==> config.mk <==
export PLATFORM = ihp-sg13g2
export DESIGN_NAME = mem_arbiter
export DESIGN_NICKNAME = d
export VERILOG_FILES = /design/src/rtl/rv32i_types.sv /design/src/rtl/line_assembler.sv /design/src/rtl/mem_arbiter.sv
export SDC_FILE = /design/constraint.sdc
export NUM_CORES = 1
export LEC_CHECK = 0
export BUFFER_PORTS_ARGS = -buffer_cell sg13g2_buf_2
export CAP_MARGIN = 40
export CORE_ASPECT_RATIO = 1.1
export CORE_MARGIN = 30
export CORE_UTILIZATION = 57
export CTS_BUF_LIST = sg13g2_buf_16
export CTS_CLUSTER_SIZE = 6
export DETAILED_ROUTE_END_ITERATION = 10
export PLACE_DENSITY_LB_ADDON = 0.08
export SLEW_MARGIN = 10
export SYNTH_ARGS = -nofsm -noshare
export SYNTH_HDL_FRONTEND = slang
export SYNTH_HIERARCHICAL = 1
export SYNTH_SLANG_ARGS = --single-unit
==> constraint.sdc <==
create_clock -name clk -period 3.57 [get_ports clk]
set_clock_uncertainty 0.2 [all_clocks]
set_input_delay 0.1785 -clock clk [delete_from_list [all_inputs] [get_ports clk]]
set_output_delay 0.1785 -clock clk [all_outputs]
set_load 0.05 [all_outputs]
==> src/rtl/rv32i_types.sv <==
// Shared types and sizes for the cache-to-bmem arbiter.
package rv32i_types;

  localparam int BURST_LEN = 4;
  localparam int BEAT_BITS = 64;
  localparam int LINE_BITS = BURST_LEN * BEAT_BITS;

  typedef enum logic [2:0] {
    IDLE     = 3'd0,
    RD_REQ   = 3'd1,
    RD_WAIT  = 3'd2,
    WR_BURST = 3'd3,
    DONE     = 3'd4
  } arb_state_t;

endpackage

==> src/rtl/line_assembler.sv <==
// Beat counter plus 256-bit line register. On the read side it packs incoming
// 64-bit beats into the line; on the write side only the counter is used, to
// index the latched writeback line.
module line_assembler
  import rv32i_types::*;
(
  input  logic                 clk,
  input  logic                 rst,
  input  logic                 clear,
  input  logic                 beat_valid,
  input  logic [BEAT_BITS-1:0] beat_data,
  output logic [LINE_BITS-1:0] line,
  output logic [1:0]           beat_cnt,
  output logic                 last_beat
);

  logic [LINE_BITS-1:0] line_q, line_d;
  logic [1:0]           cnt_q, cnt_d;

  // Next-state: clear wins over a beat; a beat lands at slot cnt_q.
  always_comb begin
    line_d = line_q;
    cnt_d  = cnt_q;
    if (clear) begin
      cnt_d = '0;
    end else if (beat_valid) begin
      line_d[{cnt_q, 6'b0} +: BEAT_BITS] = beat_data;
      cnt_d = cnt_q + 2'd1;
    end
  end

  // Counter and line storage.
  always_ff @(posedge clk or negedge rst) begin
    if (!rst) begin
      line_q <= '0;
      cnt_q  <= '0;
    end else begin
      line_q <= line_d;
      cnt_q  <= cnt_d;
    end
  end

  assign line      = line_q;
  assign beat_cnt  = cnt_q;
  assign last_beat = (cnt_q == 2'(BURST_LEN - 1));

endmodule

==> src/rtl/mem_arbiter.sv <==
// Round-robin arbiter between icache and dcache onto a single burst bmem port.
// Reads become a 4-beat burst request whose returned beats are packed into a
// 256-bit line; dcache writebacks are streamed out as 4 write beats.
//
// bmem handshake: a request (bmem_read) or write beat (bmem_write) is held
// stable with its address/data until a cycle where bmem_ready=1, at which
// point it counts as accepted. Read beats arrive on bmem_rvalid with no
// back-pressure. Client side: requests are levels, held until the one-cycle
// resp pulse, and dropped the cycle after it.
module mem_arbiter
  import rv32i_types::*;
(
  input  logic                 clk,
  input  logic                 rst,
  input  logic [31:0]          i_addr,
  input  logic                 i_read,
  output logic [LINE_BITS-1:0] i_rdata,
  output logic                 i_resp,
  input  logic [31:0]          d_addr,
  input  logic                 d_read,
  input  logic                 d_write,
  input  logic [LINE_BITS-1:0] d_wdata,
  output logic [LINE_BITS-1:0] d_rdata,
  output logic                 d_resp,
  output logic [31:0]          bmem_addr,
  output logic                 bmem_read,
  output logic                 bmem_write,
  output logic [BEAT_BITS-1:0] bmem_wdata,
  input  logic                 bmem_ready,
  input  logic [31:0]          bmem_raddr,
  input  logic [BEAT_BITS-1:0] bmem_rdata,
  input  logic                 bmem_rvalid,
  output arb_state_t           dbg_state
);

  arb_state_t           state_q;
  logic                 grant_q;       // 0 = icache, 1 = dcache
  logic                 last_grant_q;
  logic [31:0]          addr_q;
  logic [LINE_BITS-1:0] wline_q;
  logic [LINE_BITS-1:0] i_rdata_q;
  logic [LINE_BITS-1:0] d_rdata_q;

  logic                 i_req, d_req, pick_d;
  logic [31:0]          req_addr;
  logic                 asm_clear, asm_valid, asm_last;
  logic [1:0]           asm_cnt;
  logic [LINE_BITS-1:0] asm_line;
  logic                 unused_bits;

  // Arbitration: a lone request wins; on a tie the client not served last wins.
  always_comb begin
    i_req    = i_read;
    d_req    = d_read | d_write;
    pick_d   = d_req & (~i_req | ~last_grant_q);
    req_addr = pick_d ? d_addr : i_addr;
  end

  // The counter sits cleared while idle, so every grant starts at beat 0.
  assign asm_clear = (state_q == IDLE);
  assign asm_valid = ((state_q == RD_WAIT) & bmem_rvalid) |
                     ((state_q == WR_BURST) & bmem_ready);

  line_assembler u_line_assembler (
    .clk        (clk),
    .rst        (rst),
    .clear      (asm_clear),
    .beat_valid (asm_valid),
    .beat_data  (bmem_rdata),
    .line       (asm_line),
    .beat_cnt   (asm_cnt),
    .last_beat  (asm_last)
  );

  // Transaction FSM: grant, burst request/collect or write stream, completion.
  always_ff @(posedge clk or negedge rst) begin
    if (!rst) begin
      state_q      <= IDLE;
      grant_q      <= 1'b0;
      last_grant_q <= 1'b0;
      addr_q       <= '0;
      wline_q      <= '0;
      i_rdata_q    <= '0;
      d_rdata_q    <= '0;
    end else begin
      case (state_q)
        IDLE: begin
          if (i_req | d_req) begin
            grant_q <= pick_d;
            addr_q  <= {req_addr[31:5], 5'b0};
            wline_q <= d_wdata;
            // A write takes priority over a simultaneous (illegal) read.
            state_q <= (pick_d & d_write) ? WR_BURST : RD_REQ;
          end
        end
        RD_REQ: begin
          if (bmem_ready) state_q <= RD_WAIT;
        end
        RD_WAIT: begin
          if (bmem_rvalid && asm_last) begin
            // The final beat always fills the top slot of the line.
            if (grant_q) d_rdata_q <= {bmem_rdata, asm_line[LINE_BITS-BEAT_BITS-1:0]};
            else         i_rdata_q <= {bmem_rdata, asm_line[LINE_BITS-BEAT_BITS-1:0]};
            state_q <= DONE;
          end
        end
        WR_BURST: begin
          if (bmem_ready && asm_last) state_q <= DONE;
        end
        DONE: begin
          last_grant_q <= grant_q;
          state_q      <= IDLE;
        end
        default: state_q <= IDLE;
      endcase
    end
  end

  // Outputs are decoded from registered state only.
  assign bmem_read  = (state_q == RD_REQ);
  assign bmem_write = (state_q == WR_BURST);
  assign bmem_addr  = (bmem_read | bmem_write) ? addr_q : '0;
  assign bmem_wdata = bmem_write ? wline_q[{asm_cnt, 6'b0} +: BEAT_BITS] : '0;
  assign i_resp     = (state_q == DONE) & ~grant_q;
  assign d_resp     = (state_q == DONE) & grant_q;
  assign i_rdata    = i_rdata_q;
  assign d_rdata    = d_rdata_q;
  assign dbg_state  = state_q;

  // Line offsets are dropped and the top line slot is taken from the beat bus.
  assign unused_bits = ^{i_addr[4:0], d_addr[4:0],
                         asm_line[LINE_BITS-1 -: BEAT_BITS], bmem_raddr};

  // Protocol checks on client and memory inputs.
  always @(posedge clk) begin
    if (rst) begin
      assert (!(d_read && d_write))
        else $error("d_read and d_write asserted together");
      assert (!(bmem_rvalid && (state_q != RD_WAIT)))
        else $error("bmem_rvalid outside RD_WAIT");
      if ((state_q == RD_WAIT) && bmem_rvalid)
        assert (bmem_raddr == addr_q)
          else $error("bmem_raddr %h does not match %h", bmem_raddr, addr_q);
    end
  end

endmodule
==> ihp-sg13g2_excerpts/config.mk <==
# Some lines of ihp-sg13g2/config.mk
# A value set with ?= is a default, which the design's own settings replace.
export DONT_USE_CELLS += \
sg13g2_lgcp_1 \
sg13g2_sighold \
sg13g2_slgcp_1 \
sg13g2_dfrbp_2
export MIN_ROUTING_LAYER    ?= Metal2
export MAX_ROUTING_LAYER    ?= Metal5
==> ihp-sg13g2_excerpts/tech.lef <==
# Some lines of ihp-sg13g2/lef/sg13g2_tech.lef
LAYER Metal1
  TYPE ROUTING ;
  DIRECTION HORIZONTAL ;
  PITCH 0.42 ;
  WIDTH 0.16 ;
END Metal1
LAYER Metal2
  TYPE ROUTING ;
  DIRECTION VERTICAL ;
  PITCH 0.48 ;
  WIDTH 0.20 ;
END Metal2
LAYER Metal3
  TYPE ROUTING ;
  DIRECTION HORIZONTAL ;
  PITCH 0.42 ;
  WIDTH 0.20 ;
END Metal3
LAYER Metal4
  TYPE ROUTING ;
  DIRECTION VERTICAL ;
  PITCH 0.48 ;
  WIDTH 0.20 ;
END Metal4
LAYER Metal5
  TYPE ROUTING ;
  DIRECTION HORIZONTAL ;
  PITCH 0.42 ;
  WIDTH 0.20 ;
END Metal5
# Some lines of ihp-sg13g2/lef/sg13g2_stdcell.lef
SITE CoreSite
  CLASS CORE ;
  SIZE 0.48 BY 3.78 ;
END CoreSite
==> ihp-sg13g2_excerpts/setRC.tcl <==
# Some lines of ihp-sg13g2/setRC.tcl
# Resistance in kohm and capacitance in pF, per um of wire. Final timing uses extracted values instead.
set_layer_rc -layer Metal2 -resistance 2.53519E-03 -capacitance 1.69121E-04
set_layer_rc -layer Metal3 -resistance 1.54329E-03 -capacitance 1.82832E-04
set_layer_rc -layer Metal4 -resistance 6.31424E-04 -capacitance 1.66454E-04
set_layer_rc -layer Metal5 -resistance 6.84051E-04 -capacitance 8.57431E-05
set_wire_rc -signal -resistance 2.07259E-03 -capacitance 1.73072E-04
set_wire_rc -clock -resistance 2.48603E-03 -capacitance 1.44812E-04
==> ihp-sg13g2_excerpts/cells.lib <==
/* An excerpt, not the whole library; the values are those that the flow read. It holds, for a
   selection of cell families, the type with the most total area after synthesis of run 1. It also
   covers part of the worst setup path after layout of run 1. Some of that path's arcs have their
   delay table, with only the index points near the path's slews and loads. Where several tables fit
   an arc's edges, the slowest sets its delay; tables that set no delay on this path are left out.
   Other cells, attributes and tables are omitted. */
/* ihp-sg13g2/lib/sg13g2_stdcell_typ_1p20V_25C.lib */
library (sg13g2_stdcell_typ_1p20V_25C) {
  delay_model : table_lookup;
  capacitive_load_unit (1,pf);
  leakage_power_unit : "1pW";
  time_unit : "1ns";
  voltage_unit : "1V";
  nom_temperature : 25;
  nom_voltage : 1.2;
  operating_conditions (sg13g2_stdcell_typ_1p20V_25C) {
    process : 1;
    temperature : 25;
    voltage : 1.2;
  }
  lu_table_template (TIMING_DELAY_7x7ds1) {
    variable_1 : input_net_transition;
    variable_2 : total_output_net_capacitance;
  }
  cell (sg13g2_buf_1) {
    area : 7.2576;
    pin (X) {
      direction : "output";
      function : "A";
      timing () {
        related_pin : "A";
        timing_sense : positive_unate;
        timing_type : combinational;
        cell_rise (TIMING_DELAY_7x7ds1) {
          index_1 ("0.0186, 0.0966, 0.174, 0.3294");
          index_2 ("0.039, 0.0648, 0.108");
          values ( \
            "0.158891, 0.230819, 0.350969", \
            "0.192875, 0.26469, 0.385024", \
            "0.214343, 0.286279, 0.406452", \
            "0.246186, 0.317797, 0.437829" \
          );
        }
      }
    }
    pin (A) {
      direction : "input";
      capacitance : 0.00226339;
    }
  }
  cell (sg13g2_buf_16) {
    area : 45.36;
    cell_leakage_power : 1385.39;
    pin (X) {
      direction : "output";
      function : "A";
    }
    pin (A) {
      direction : "input";
      capacitance : 0.0170499;
    }
  }
  cell (sg13g2_buf_2) {
    area : 9.072;
    pin (X) {
      direction : "output";
      function : "A";
      timing () {
        related_pin : "A";
        timing_sense : positive_unate;
        timing_type : combinational;
        cell_rise (TIMING_DELAY_7x7ds1) {
          index_1 ("0.0186, 0.0966, 0.174");
          index_2 ("0.0468, 0.078");
          values ( \
            "0.126202, 0.169967", \
            "0.164723, 0.20844", \
            "0.190429, 0.234213" \
          );
        }
      }
    }
    pin (A) {
      direction : "input";
      capacitance : 0.00261926;
    }
  }
  cell (sg13g2_dfrbpq_1) {
    area : 48.9888;
    cell_leakage_power : 510.516;
    pin (Q) {
      direction : "output";
      function : "IQ";
      timing () {
        related_pin : "CLK";
        timing_sense : non_unate;
        timing_type : rising_edge;
        cell_rise (TIMING_DELAY_7x7ds1) {
          index_1 ("0.0186, 0.0966");
          index_2 ("0.001, 0.0234, 0.039");
          values ( \
            "0.156312, 0.221556, 0.264872", \
            "0.193883, 0.259702, 0.303134" \
          );
        }
      }
    }
    pin (CLK) {
      direction : "input";
      capacitance : 0.00276968;
    }
    pin (D) {
      direction : "input";
      capacitance : 0.00141962;
    }
    pin (RESET_B) {
      direction : "input";
      capacitance : 0.00508666;
    }
    ff (IQ,IQN) {
      clear : "RESET_B'";
      clocked_on : "CLK";
      next_state : "D";
    }
  }
  cell (sg13g2_mux2_1) {
    area : 18.144;
    cell_leakage_power : 246.339;
    pin (X) {
      direction : "output";
      function : "(!S*A0)+(S*A1)";
    }
    pin (A0) {
      direction : "input";
      capacitance : 0.00278055;
    }
    pin (A1) {
      direction : "input";
      capacitance : 0.00288461;
    }
    pin (S) {
      direction : "input";
      capacitance : 0.00505031;
    }
  }
  cell (sg13g2_mux4_1) {
    area : 38.1024;
    pin (X) {
      direction : "output";
      function : "(A0*(!S0*!S1))+(A1*(S0*!S1))+(A2*(!S0*S1))+(A3*(S0*S1))";
      timing () {
        related_pin : "S1";
        timing_sense : positive_unate;
        timing_type : combinational;
        when : "(!A1 * A3 * S0)";
        cell_rise (TIMING_DELAY_7x7ds1) {
          index_1 ("0.0966, 0.174, 0.3294");
          index_2 ("0.001, 0.0234");
          values ( \
            "0.103251, 0.183296", \
            "0.123719, 0.20492", \
            "0.151927, 0.23645" \
          );
        }
      }
    }
    pin (A0) {
      direction : "input";
      capacitance : 0.0027824;
    }
    pin (A1) {
      direction : "input";
      capacitance : 0.00275974;
    }
    pin (A2) {
      direction : "input";
      capacitance : 0.00278105;
    }
    pin (A3) {
      direction : "input";
      capacitance : 0.00284281;
    }
    pin (S0) {
      direction : "input";
      capacitance : 0.00824878;
    }
    pin (S1) {
      direction : "input";
      capacitance : 0.00501805;
    }
  }
  cell (sg13g2_nor2b_1) {
    area : 9.072;
    cell_leakage_power : 130.258;
    pin (Y) {
      direction : "output";
      function : "!(A+!B_N)";
      timing () {
        related_pin : "B_N";
        timing_sense : positive_unate;
        timing_type : combinational;
        cell_rise (TIMING_DELAY_7x7ds1) {
          index_1 ("0.0186, 0.0966");
          index_2 ("0.001, 0.0234");
          values ( \
            "0.0718906, 0.203199", \
            "0.105429, 0.236985" \
          );
        }
      }
    }
    pin (A) {
      direction : "input";
      capacitance : 0.00292348;
    }
    pin (B_N) {
      direction : "input";
      capacitance : 0.00226593;
    }
  }
}
# Yosys cells after proc, flatten, opt, wreduce, memory -nomap -nowiden
# Cells that the tools add are included.
# classes
n_shift	3
n_addsub	2
mux	12
n_eq_ne	9
n_reduce_logical	9
n_bitwise	15
# op_table
op	count
256-bit bitwise mux	1
64-bit by 10-bit variable shift with 256-bit output (first input constant)	1
256-bit by 9-bit variable part select with 64-bit output	1
64-bit by 10-bit variable part select with 256-bit output	1
32-bit two-way mux	2
64-bit two-way mux	1
3-bit two-way mux	4
3-bit case mux with 4 select lines	1
8-bit negator with 10-bit output	1
2-bit by 1-bit inequality test with 1-bit output (second input constant)	4
1-bit bitwise AND	6
3-bit by 2-bit equality test with 1-bit output (second input constant)	2
2-bit two-way mux	3
3-bit AND reduction	2
1-bit bitwise OR	5
1-bit inverter	4
2-bit AND reduction	2
4-bit AND reduction	1
3-bit by 1-bit equality test with 1-bit output (second input constant)	1
3-bit equality test (second input constant)	1
3-bit zero test	1
2-bit by 1-bit adder with 2-bit output (second input constant)	1
2-bit equality test (second input constant)	1
1-bit logical AND	2
2-bit nonzero test	1
# word_totals
wordCells	59
input_bits	423
output_inout_bits	615
reg_bits	1058

# Longest topological paths before layout
# Gate-level depths: netlist of run 1.
# logic_depth
word_depth	7
depth_mapped	9
mapped_depth_nobuf	6

# By module
# The synthesis of run 1 kept the hierarchy.
# modules_own_cells
mod	n_inst	cells_per_inst	area_each_um2	seq_area_each_um2
mem_arbiter	1	1938	61285.0	39191.0
line_assembler	1	554	18325.4	12639.1

# Worst setup path after synthesis of run 1
# Ideal clock, no wire load.
# synth_timing
kind	reg2reg
start	reg state_q[1] (netlist: dbg_state[1])
end	reg u_line_assembler.line_q[100] (netlist: u_line_assembler/line[100])
stages_incl_launch_ff	9
arrival_time_ps	1354
setup_ps	118
t_required_ps	3252
path_buffers	3
period_less_slack_ps	1672
slack_ps	1898
path_cell_list	dfrbpq_1 buf_8 nor2b_2 nor2b_1 nor2b_2 nand3b_1 buf_8 buf_16 mux2_1
# synth_between
elab_chain_cells	4
word_cells_on_any_way	8
cone_classes	2 x eq/ne; 4 x bitwise; 2 x reduce/logical
# synth_rtl
element	line	text
start: declaration	mem_arbiter.sv:36	arb_state_t state_q;
start signal: assignment	mem_arbiter.sv:93	state_q <= (pick_d & d_write) ? WR_BURST : RD_REQ;
3-bit by 2-bit equality test with 1-bit output, on equally long branches	mem_arbiter.sv:61, mem_arbiter.sv:62	
1-bit bitwise AND, on equally long branches	mem_arbiter.sv:61, mem_arbiter.sv:62	
1-bit bitwise OR (*)	mem_arbiter.sv:61	assign asm_valid = ((state_q == RD_WAIT) & bmem_rvalid) |
net asm_valid	mem_arbiter.sv:46	logic asm_clear, asm_valid, asm_last;
2-bit AND reduction (no line) (*)	n/a	
end signal: assignment	line_assembler.sv:38	line_q <= line_d;
end: declaration	line_assembler.sv:17	logic [LINE_BITS-1:0] line_q, line_d;
# The timed path passes the listed nets; every way through them passes the cells marked *.
# A chain may end at the register's enable or synchronous reset.

# Worst setup path after layout of run 1
# layout_timing
start	reg u_line_assembler.cnt_q[1] (netlist: u_line_assembler/beat_cnt[1])
end	out bmem_wdata[49]
# layout_between
elab_chain_cells	2
# layout_rtl
element	line	text
start: declaration	line_assembler.sv:18	logic [1:0] cnt_q, cnt_d;
start signal: assignment	line_assembler.sv:39	cnt_q <= cnt_d;
256-bit by 9-bit variable part select with 64-bit output	mem_arbiter.sv:123	assign bmem_wdata = bmem_write ? wline_q[{asm_cnt, 6'b0} +: BEAT_BITS] : '0;
64-bit two-way mux	mem_arbiter.sv:123	
end: declaration	mem_arbiter.sv:28	output logic [BEAT_BITS-1:0] bmem_wdata,
# No other way between the ends.

# Use of the excerpt's cells after synthesis of run 1
# synth_cells_by_type
lib_cell	count	area_um2
dfrbpq_1	1058	51830.2
mux2_1	1075	19504.8
buf_16	64	2903.0
mux4_1	64	2438.6
nor2b_1	69	626.0
buf_1	20	145.2
buf_2	11	99.8
types not in the excerpt (19)	131	2063.0
total	2492	79610.4

# Cell delays on the worst setup path of the routed design of run 1
# Loads are pin plus wire capacitance. Wire resistance can move a delay away from a plain table lookup.
# layout_launch
kind	reg2out
launch_clk_at_ns	0.3972
# layout_path_arcs
lib_cell	arc	edge_in_out	input_wire_delay_ns	input_slew_ns	load_cap_pF	arc_delay_ns	t_out_ns
dfrbpq_1	CLK -> Q	rise -> rise	0.0000	0.0216	0.0174	0.2054	0.6026
buf_1	A -> X	rise -> rise	0.0001	0.0784	0.0515	0.2191	0.8218
buf_1	A -> X	rise -> rise	0.0005	0.2143	0.0620	0.2860	1.1084
buf_1	A -> X	rise -> rise	0.0015	0.2569	0.0736	0.3260	1.4358
buf_1	A -> X	rise -> rise	0.0025	0.3036	0.0524	0.2777	1.7160
buf_1	A -> X	rise -> rise	0.0010	0.2188	0.0695	0.3070	2.0240
mux4_1	S1 -> X	rise -> rise	0.0023	0.2867	0.0071	0.1668	2.1931
nor2b_1	B_N -> Y	rise -> rise	0.0001	0.0576	0.0057	0.1162	2.3094
buf_2	A -> X	rise -> rise	0.0001	0.0818	0.0619	0.1774	2.4869
# layout_path_end
arrival_time_ns	2.4888
t_required_ns	3.1915
slack_ns	0.7027

==> results.sh, run 1 <==
export IMPL_cts_resized=0
export IMPL_pwr_share_clk_pct=24.5
export IMPL_numCtsBuffers=215
export IMPL_globalRoute_totalOverflow=0
export IMPL_antenna_cells=0
export IMPL_crit_fanout=8
export IMPL_maxSlewHeadroom_pct=72.0
export IMPL_arrival_ns=2.49
export IMPL_reg2reg_slack_ns=1.10
export IMPL_grt_pass1_vias=29500
export IMPL_finalNetCount=4599
export IMPL_die_height_um=441
export IMPL_postRouteAntennaNets=0
export IMPL_period_needed_ns=2.87
export IMPL_finalWirelength_um=195000
export IMPL_ir_worst_vdd_uv=6610
export IMPL_tapCellCount=0
export IMPL_setup_worst_path_start="u_line_assembler/beat_cnt[1]"
export IMPL_wirelength_metal2_um=101000
export IMPL_finalCritPeriodShare_pct=80.3
export IMPL_cts_htree_levels=5
export IMPL_drv_fanout=1
export IMPL_worst_slew_pin_slew_ns=0.703
export IMPL_syn_to_final_growth_pct=31.5
export IMPL_die_area_sq_mm=0.179
export IMPL_final_hold_viol_count=0
export IMPL_combPwrFrac_pct=28.5
export IMPL_synth_warnings=4
export IMPL_vias=27000
export IMPL_netlist_instances=2356
export IMPL_slew_violations=0
export IMPL_violations="max-fanout violations"
export IMPL_via_per_inst=6.46
export IMPL_hold_buffers=380
export IMPL_dr_wl_metal4_um=4920
export IMPL_leakage_nw=3060
export IMPL_drt_iter0_markers=1643
export IMPL_required_ns=3.19
export IMPL_r2r_end="wline_q[159]"
export IMPL_drc=0
export IMPL_fin_tns_setup_ns=0
export IMPL_setup_slack_ns=0.703
export IMPL_cp_endpoint="bmem_wdata[49]"
export IMPL_fin_util_pct=75.7
export IMPL_grtUsageTotal_pct=13.6
export IMPL_fmax_ghz=0.349
export IMPL_start_util_pct=57.5
export IMPL_route_detailed_wl_per_inst_um=46.6
export IMPL_min_path_type="in -> reg"
export IMPL_clock_sinks=994
export IMPL_swShare_pct=28.1
export IMPL_cts_buffer_depth=4
export IMPL_powerDensity_mw_per_mm2=527
export IMPL_r2r_start="dbg_state[0]"
export IMPL_internal_power_w=0.0375
export IMPL_num_rows=100
export IMPL_wl_metal3_um=88700
export IMPL_port_buffers=990
export IMPL_clk_latency_ns=0.41
export IMPL_cts_tree="built"
export IMPL_io_pins=1038
export IMPL_clk_pin_slew_ns=0.02
export IMPL_synth_avg_cell_area_sq_um=31.9
export IMPL_netlist_area_sq_mm=0.0751
export IMPL_status="finished with violations"
export IMPL_die_x_um=406
export IMPL_p_switching_w=0.0146
export IMPL_p_seq_share_pct=47.0
export IMPL_cts_root_buf="buf_16"
export IMPL_gp_congestion=0.642
export IMPL_max_cap_viol_count=0
export IMPL_cp_end_kind="primary output"
export IMPL_antenna_found_initial=0
export IMPL_dp_slack_ns=1.11
export IMPL_rsz0062_at_grt="false"
export IMPL_grt_max_degree=17
export IMPL_dp_hpwl_um=147000
export IMPL_core_sq_mm=0.131
export IMPL_worstSetupStartpointType="register"
export IMPL_setup_viol=0
export IMPL_r2r_cells=6
export IMPL_drive_above_1_share_pct=29.8
export IMPL_crit_type="reg -> out"
export IMPL_grt_pass1_wl_um=271000
export IMPL_cts_setup_buffers=0
export IMPL_drtPass1Iterations=5
sequential cells by signal, summed over array words and instances (netlist names):
name                       cells
grant_q                        1
i_rdata                      256
wline_q                      256
last_grant_q                   1
dbg_state                      3
u_line_assembler/line        192
u_line_assembler/beat_cnt      2
d_rdata                      256
addr_q                        27
worst min-delay path by stage:
stage	slack [ns]	to	start	cells past startpoint
after detailed placement	0.11	last_grant_q	last_grant_q	1
after floorplan	0.08	addr_q[10]	rst	0
after global placement	0.1	last_grant_q	last_grant_q	1
final	0.09	grant_q	d_read	4
after CTS	0.005	grant_q	d_read	4
after global routing	0.06	grant_q	d_read	4
final cells by class:
cell class / instances / area (sq um)
Clock buffer: 221 / 10000
Multi-Input combinational cell: 1209 / 22100
Tie cell: 5 / 36.3
Timing Repair Buffer: 1747 / 18000
Inverter: 4 / 21.8
Sequential cell: 994 / 48700
Clock inverter: 1 / 7.26
Fill cell: 4431 / 31800
worst max-delay path: stages (launching register included):
cell and delay (ns):
dfrbpq_1 0.21, buf_1 0.22, buf_1 0.29, buf_1 0.33, buf_1 0.28, buf_1 0.31, mux4_1 0.17, nor2b_1 0.12
buf_2 0.18
metrics by stage:
stage | total power [W] | cell area, sq um | hold slack, ns | std cells
floorplan | 0.0344 | 75200 | 0.0755 | 2360
global placement | 0.0386 | 82600 | 0.0994 | 3579
detailed placement | 0.0389 | 82600 | 0.107 | 3579
CTS | 0.0520 | 98800 | 0.00467 | 4181
global route | 0.0535 | 98800 | 0.0623 | 4181
finish | 0.0521 | 98800 | 0.0876 | 4181
placed cells by master (no fill, tap or decap):
| cell | n |
|---|---|
| xor2_1 | 1 |
| buf_16 | 221 |
| dfrbpq_1 | 994 |
| nand2_1 | 5 |
| buf_1 | 350 |
| tielo | 5 |
| nor3_1 | 2 |
| nor2_1 | 8 |
| and2_1 | 29 |
| dlygate4sd3_1 | 380 |
| mux2_1 | 1011 |
| mux4_1 | 64 |
| mux2_2 | 4 |
| nand3_1 | 2 |
| nand3b_1 | 3 |
| o21ai_1 | 1 |
| a21o_1 | 2 |
| nor2b_1 | 69 |
| inv_2 | 1 |
| a21oi_1 | 2 |
| buf_4 | 2 |
| buf_8 | 1 |
| xnor2_1 | 1 |
| a221oi_1 | 1 |
| buf_2 | 1014 |
| inv_1 | 4 |
| nor2_2 | 2 |
| nor2b_2 | 2 |
routing by layer:
layer	up-vias	GRT usage, %	part of all wire (%)
Metal4	8	0.396	2.5
Metal1	13000	-	-
Metal2	13400	32.6	52
Metal3	601	22.3	46
Metal5	-	0.0737	0.18
power groups by stage:
stage | logic (W) | registers [W] | clock network (W)
detailed placement | 0.0144 | 0.0245 | 0
global placement | 0.0143 | 0.0243 | 0
floorplan | 0.00696 | 0.0274 | 0
CTS | 0.0148 | 0.0244 | 0.0128
global route | 0.0155 | 0.0249 | 0.0132
finish | 0.0149 | 0.0245 | 0.0128
Power figures use the tool's default switching activity.
==> run 2: changes to the inputs <==
CORE_UTILIZATION = 49   (was 57)
clock period = 2.47 ns   (was 3.57 ns; I/O delays follow)
==> run 2 against run 1 <==
Effect of this change:
- the flow still finishes with violations (max-fanout violations)
- worst hold slack worse by 0.014 ns
- global-route usage is 1.5 points lower
- clock power is 45% higher
- via count hardly changed
- flip-flop and latch count stayed put
- utilization is 9.4 points lower
- largest cell class unchanged
- highest routed layer unchanged
==> results.sh, run 2 (synthesis results as in run 1) <==
export IMPL_worst_slew_pin_slew_ns=0.453
export IMPL_drt_iter0_markers=1475
export IMPL_finalCritPeriodShare_pct=92.2
export IMPL_num_rows=108
export IMPL_fin_tns_setup_ns=0
export IMPL_clock_sinks=994
export IMPL_die_height_um=471
export IMPL_finalWirelength_um=198000
export IMPL_clk_pin_slew_ns=0.02
export IMPL_vias=27000
export IMPL_drtPass1Iterations=5
export IMPL_setup_worst_path_start="u_line_assembler/beat_cnt[1]"
export IMPL_grt_pass1_vias=29700
export IMPL_finalNetCount=4735
export IMPL_r2r_cells=6
export IMPL_drc=0
export IMPL_core_sq_mm=0.152
export IMPL_syn_to_final_growth_pct=34.3
export IMPL_final_area_sq_mm=0.101
export IMPL_arrival_ns=1.95
export IMPL_clk_latency_ns=0.42
export IMPL_ir_worst_vdd_uv=11000
export IMPL_required_ns=2.15
export IMPL_dp_hpwl_um=153000
export IMPL_setup_slack_ns=0.193
export IMPL_antenna_found_initial=0
export IMPL_grt_pass1_wl_um=274000
export IMPL_max_cap_viol_count=0
export IMPL_drive_above_1_share_pct=29.6
export IMPL_r2r_end="wline_q[64]"
export IMPL_cts_root_buf="buf_16"
export IMPL_maxSlewHeadroom_pct=82.0
export IMPL_crit_chain="buf_1 -> buf_1 -> buf_1 -> mux4_1 -> nor2b_1 -> buf_2"
export IMPL_drv_fanout=1
export IMPL_dp_slack_ns=0.344
export IMPL_grt_max_degree=17
export IMPL_min_path_type="in -> reg"
export IMPL_die_x_um=433
export IMPL_crit_type="reg -> out"
export IMPL_violations="max-fanout violations"
export IMPL_path_common_cell="buf_1"
export IMPL_postRouteAntennaNets=0
export IMPL_mostFrequentLayoutCell="buf_2"
export IMPL_crit_slowest_cell="buf_1"
export IMPL_cp_end_kind="primary output"
export IMPL_setup_viol=0
export IMPL_cp_endpoint="bmem_wdata[1]"
export IMPL_final_cell_mix="buf_2 (1024), mux2_1 (1011), dfrbpq_1 (994)"
export IMPL_multi_input_area_sq_mm=0.0221
export IMPL_start_util_pct=49.4
export IMPL_cts_tree="built"
export IMPL_globalRoute_totalOverflow=0
export IMPL_r2r_start="dbg_state[0]"
export IMPL_seq_area_sq_mm=0.0487
export IMPL_reg2reg_slack_ns=0.44
export IMPL_powerDensity_mw_per_mm2=748
export IMPL_io_pins=1038
export IMPL_place_area_sq_mm=0.0832
export IMPL_tapCellCount=0
export IMPL_worstSetupStartpointType="register"
export IMPL_cts_htree_levels=5
export IMPL_crit_fanout=8
export IMPL_die_area_sq_mm=0.204
export IMPL_numCtsBuffers=215
export IMPL_final_hold_viol_count=0
export IMPL_grtUsageTotal_pct=12.1
export IMPL_fmax_ghz=0.439
export IMPL_slowest_delay_ns=0.32
export IMPL_cts_buffer_depth=4
export IMPL_fin_util_pct=66.3
export IMPL_leakage_nw=4300
export IMPL_route_detailed_wl_per_inst_um=45.8
export IMPL_status="finished with violations"
export IMPL_port_buffers=990
export IMPL_period_needed_ns=2.28
export IMPL_antenna_cells=0
export IMPL_via_per_inst=6.26
export IMPL_gp_congestion=0.630
export IMPL_nFillCells=6183
export IMPL_rsz0062_at_grt="false"
export IMPL_slew_violations=0
[run 2: changes by cell type in the layout (fill, tap and decap cells not counted)]
cell           delta
buf_8            +15
buf_4             +4
buf_1            +17
buf_2            +10
dlygate4sd3_1    +90
[run 2: per-stage QoR]
stage	hold slack (ns)	std cells	power [W]
2_1_floorplan	0.0205	2360	0.0497
4_1_cts	0.0000606	4313	0.0754
5_1_grt	0.00121	4317	0.0777
6_report	0.0732	4317	0.0755
3_5_place_dp	0.106	3625	0.0564
3_3_place_gp	0.102	3625	0.0560
[run 2: metal layers]
layer / vias to the layer above / global-route usage [%] / routed length (um)
Metal5: - / 0 / 29
Metal2: 13300 / 29.4 / 105000
Metal3: 396 / 19.6 / 88800
Metal1: 13300 / - / -
Metal4: 7 / 0.433 / 3910
[run 2: cell type report]
| class | instances | area share [%] |
|---|---|---|
| Clock inverter | 1 | 0.00719 |
| Multi-Input combinational cell | 1209 | 21.9 |
| Inverter | 4 | 0.0216 |
| Sequential cell | 994 | 48.2 |
| Tie cell | 5 | 0.0359 |
| Timing Repair Buffer | 1883 | 19.9 |
| Clock buffer | 221 | 9.93 |
[run 2: what timing repair did]
action                                  in CTS  in global routing
hold buffers                               466                  4
endpoints found under the hold margin      636                  4
endpoints found under the setup margin       0                  3
gates resized for setup                      0                  2
setup buffers                                0                  0
[run 2: how the worst min path moves through the flow]
| stage | slack, ns | cells after the start | end | start |
|---|---|---|---|---|
| after global placement | 0.10 | 1 | last_grant_q | last_grant_q |
| final | 0.07 | 3 | wline_q[189] | d_wdata[189] |
| after global routing | 0.001 | 3 | wline_q[159] | d_wdata[159] |
| after CTS | 0.00006 | 3 | wline_q[75] | d_wdata[75] |
| after detailed placement | 0.11 | 1 | last_grant_q | last_grant_q |
| after floorplan | 0.02 | 0 | addr_q[10] | rst |
[run 2: report_power, final]
group          internal [W]  total [W]  switching [W]
clock network        0.0130     0.0185        0.00546
registers            0.0321     0.0354        0.00332
logic               0.00929     0.0217         0.0124
total                0.0543     0.0755         0.0211
[run 2: worst max-delay path: cells and delay by family, from the launching register on]
kind | cells | cell delay, ns
and+or+nand+nor | 1 | 0.15
DFF | 1 | 0.21
muxes | 1 | 0.15
buffers and inverters | 4 | 1.03
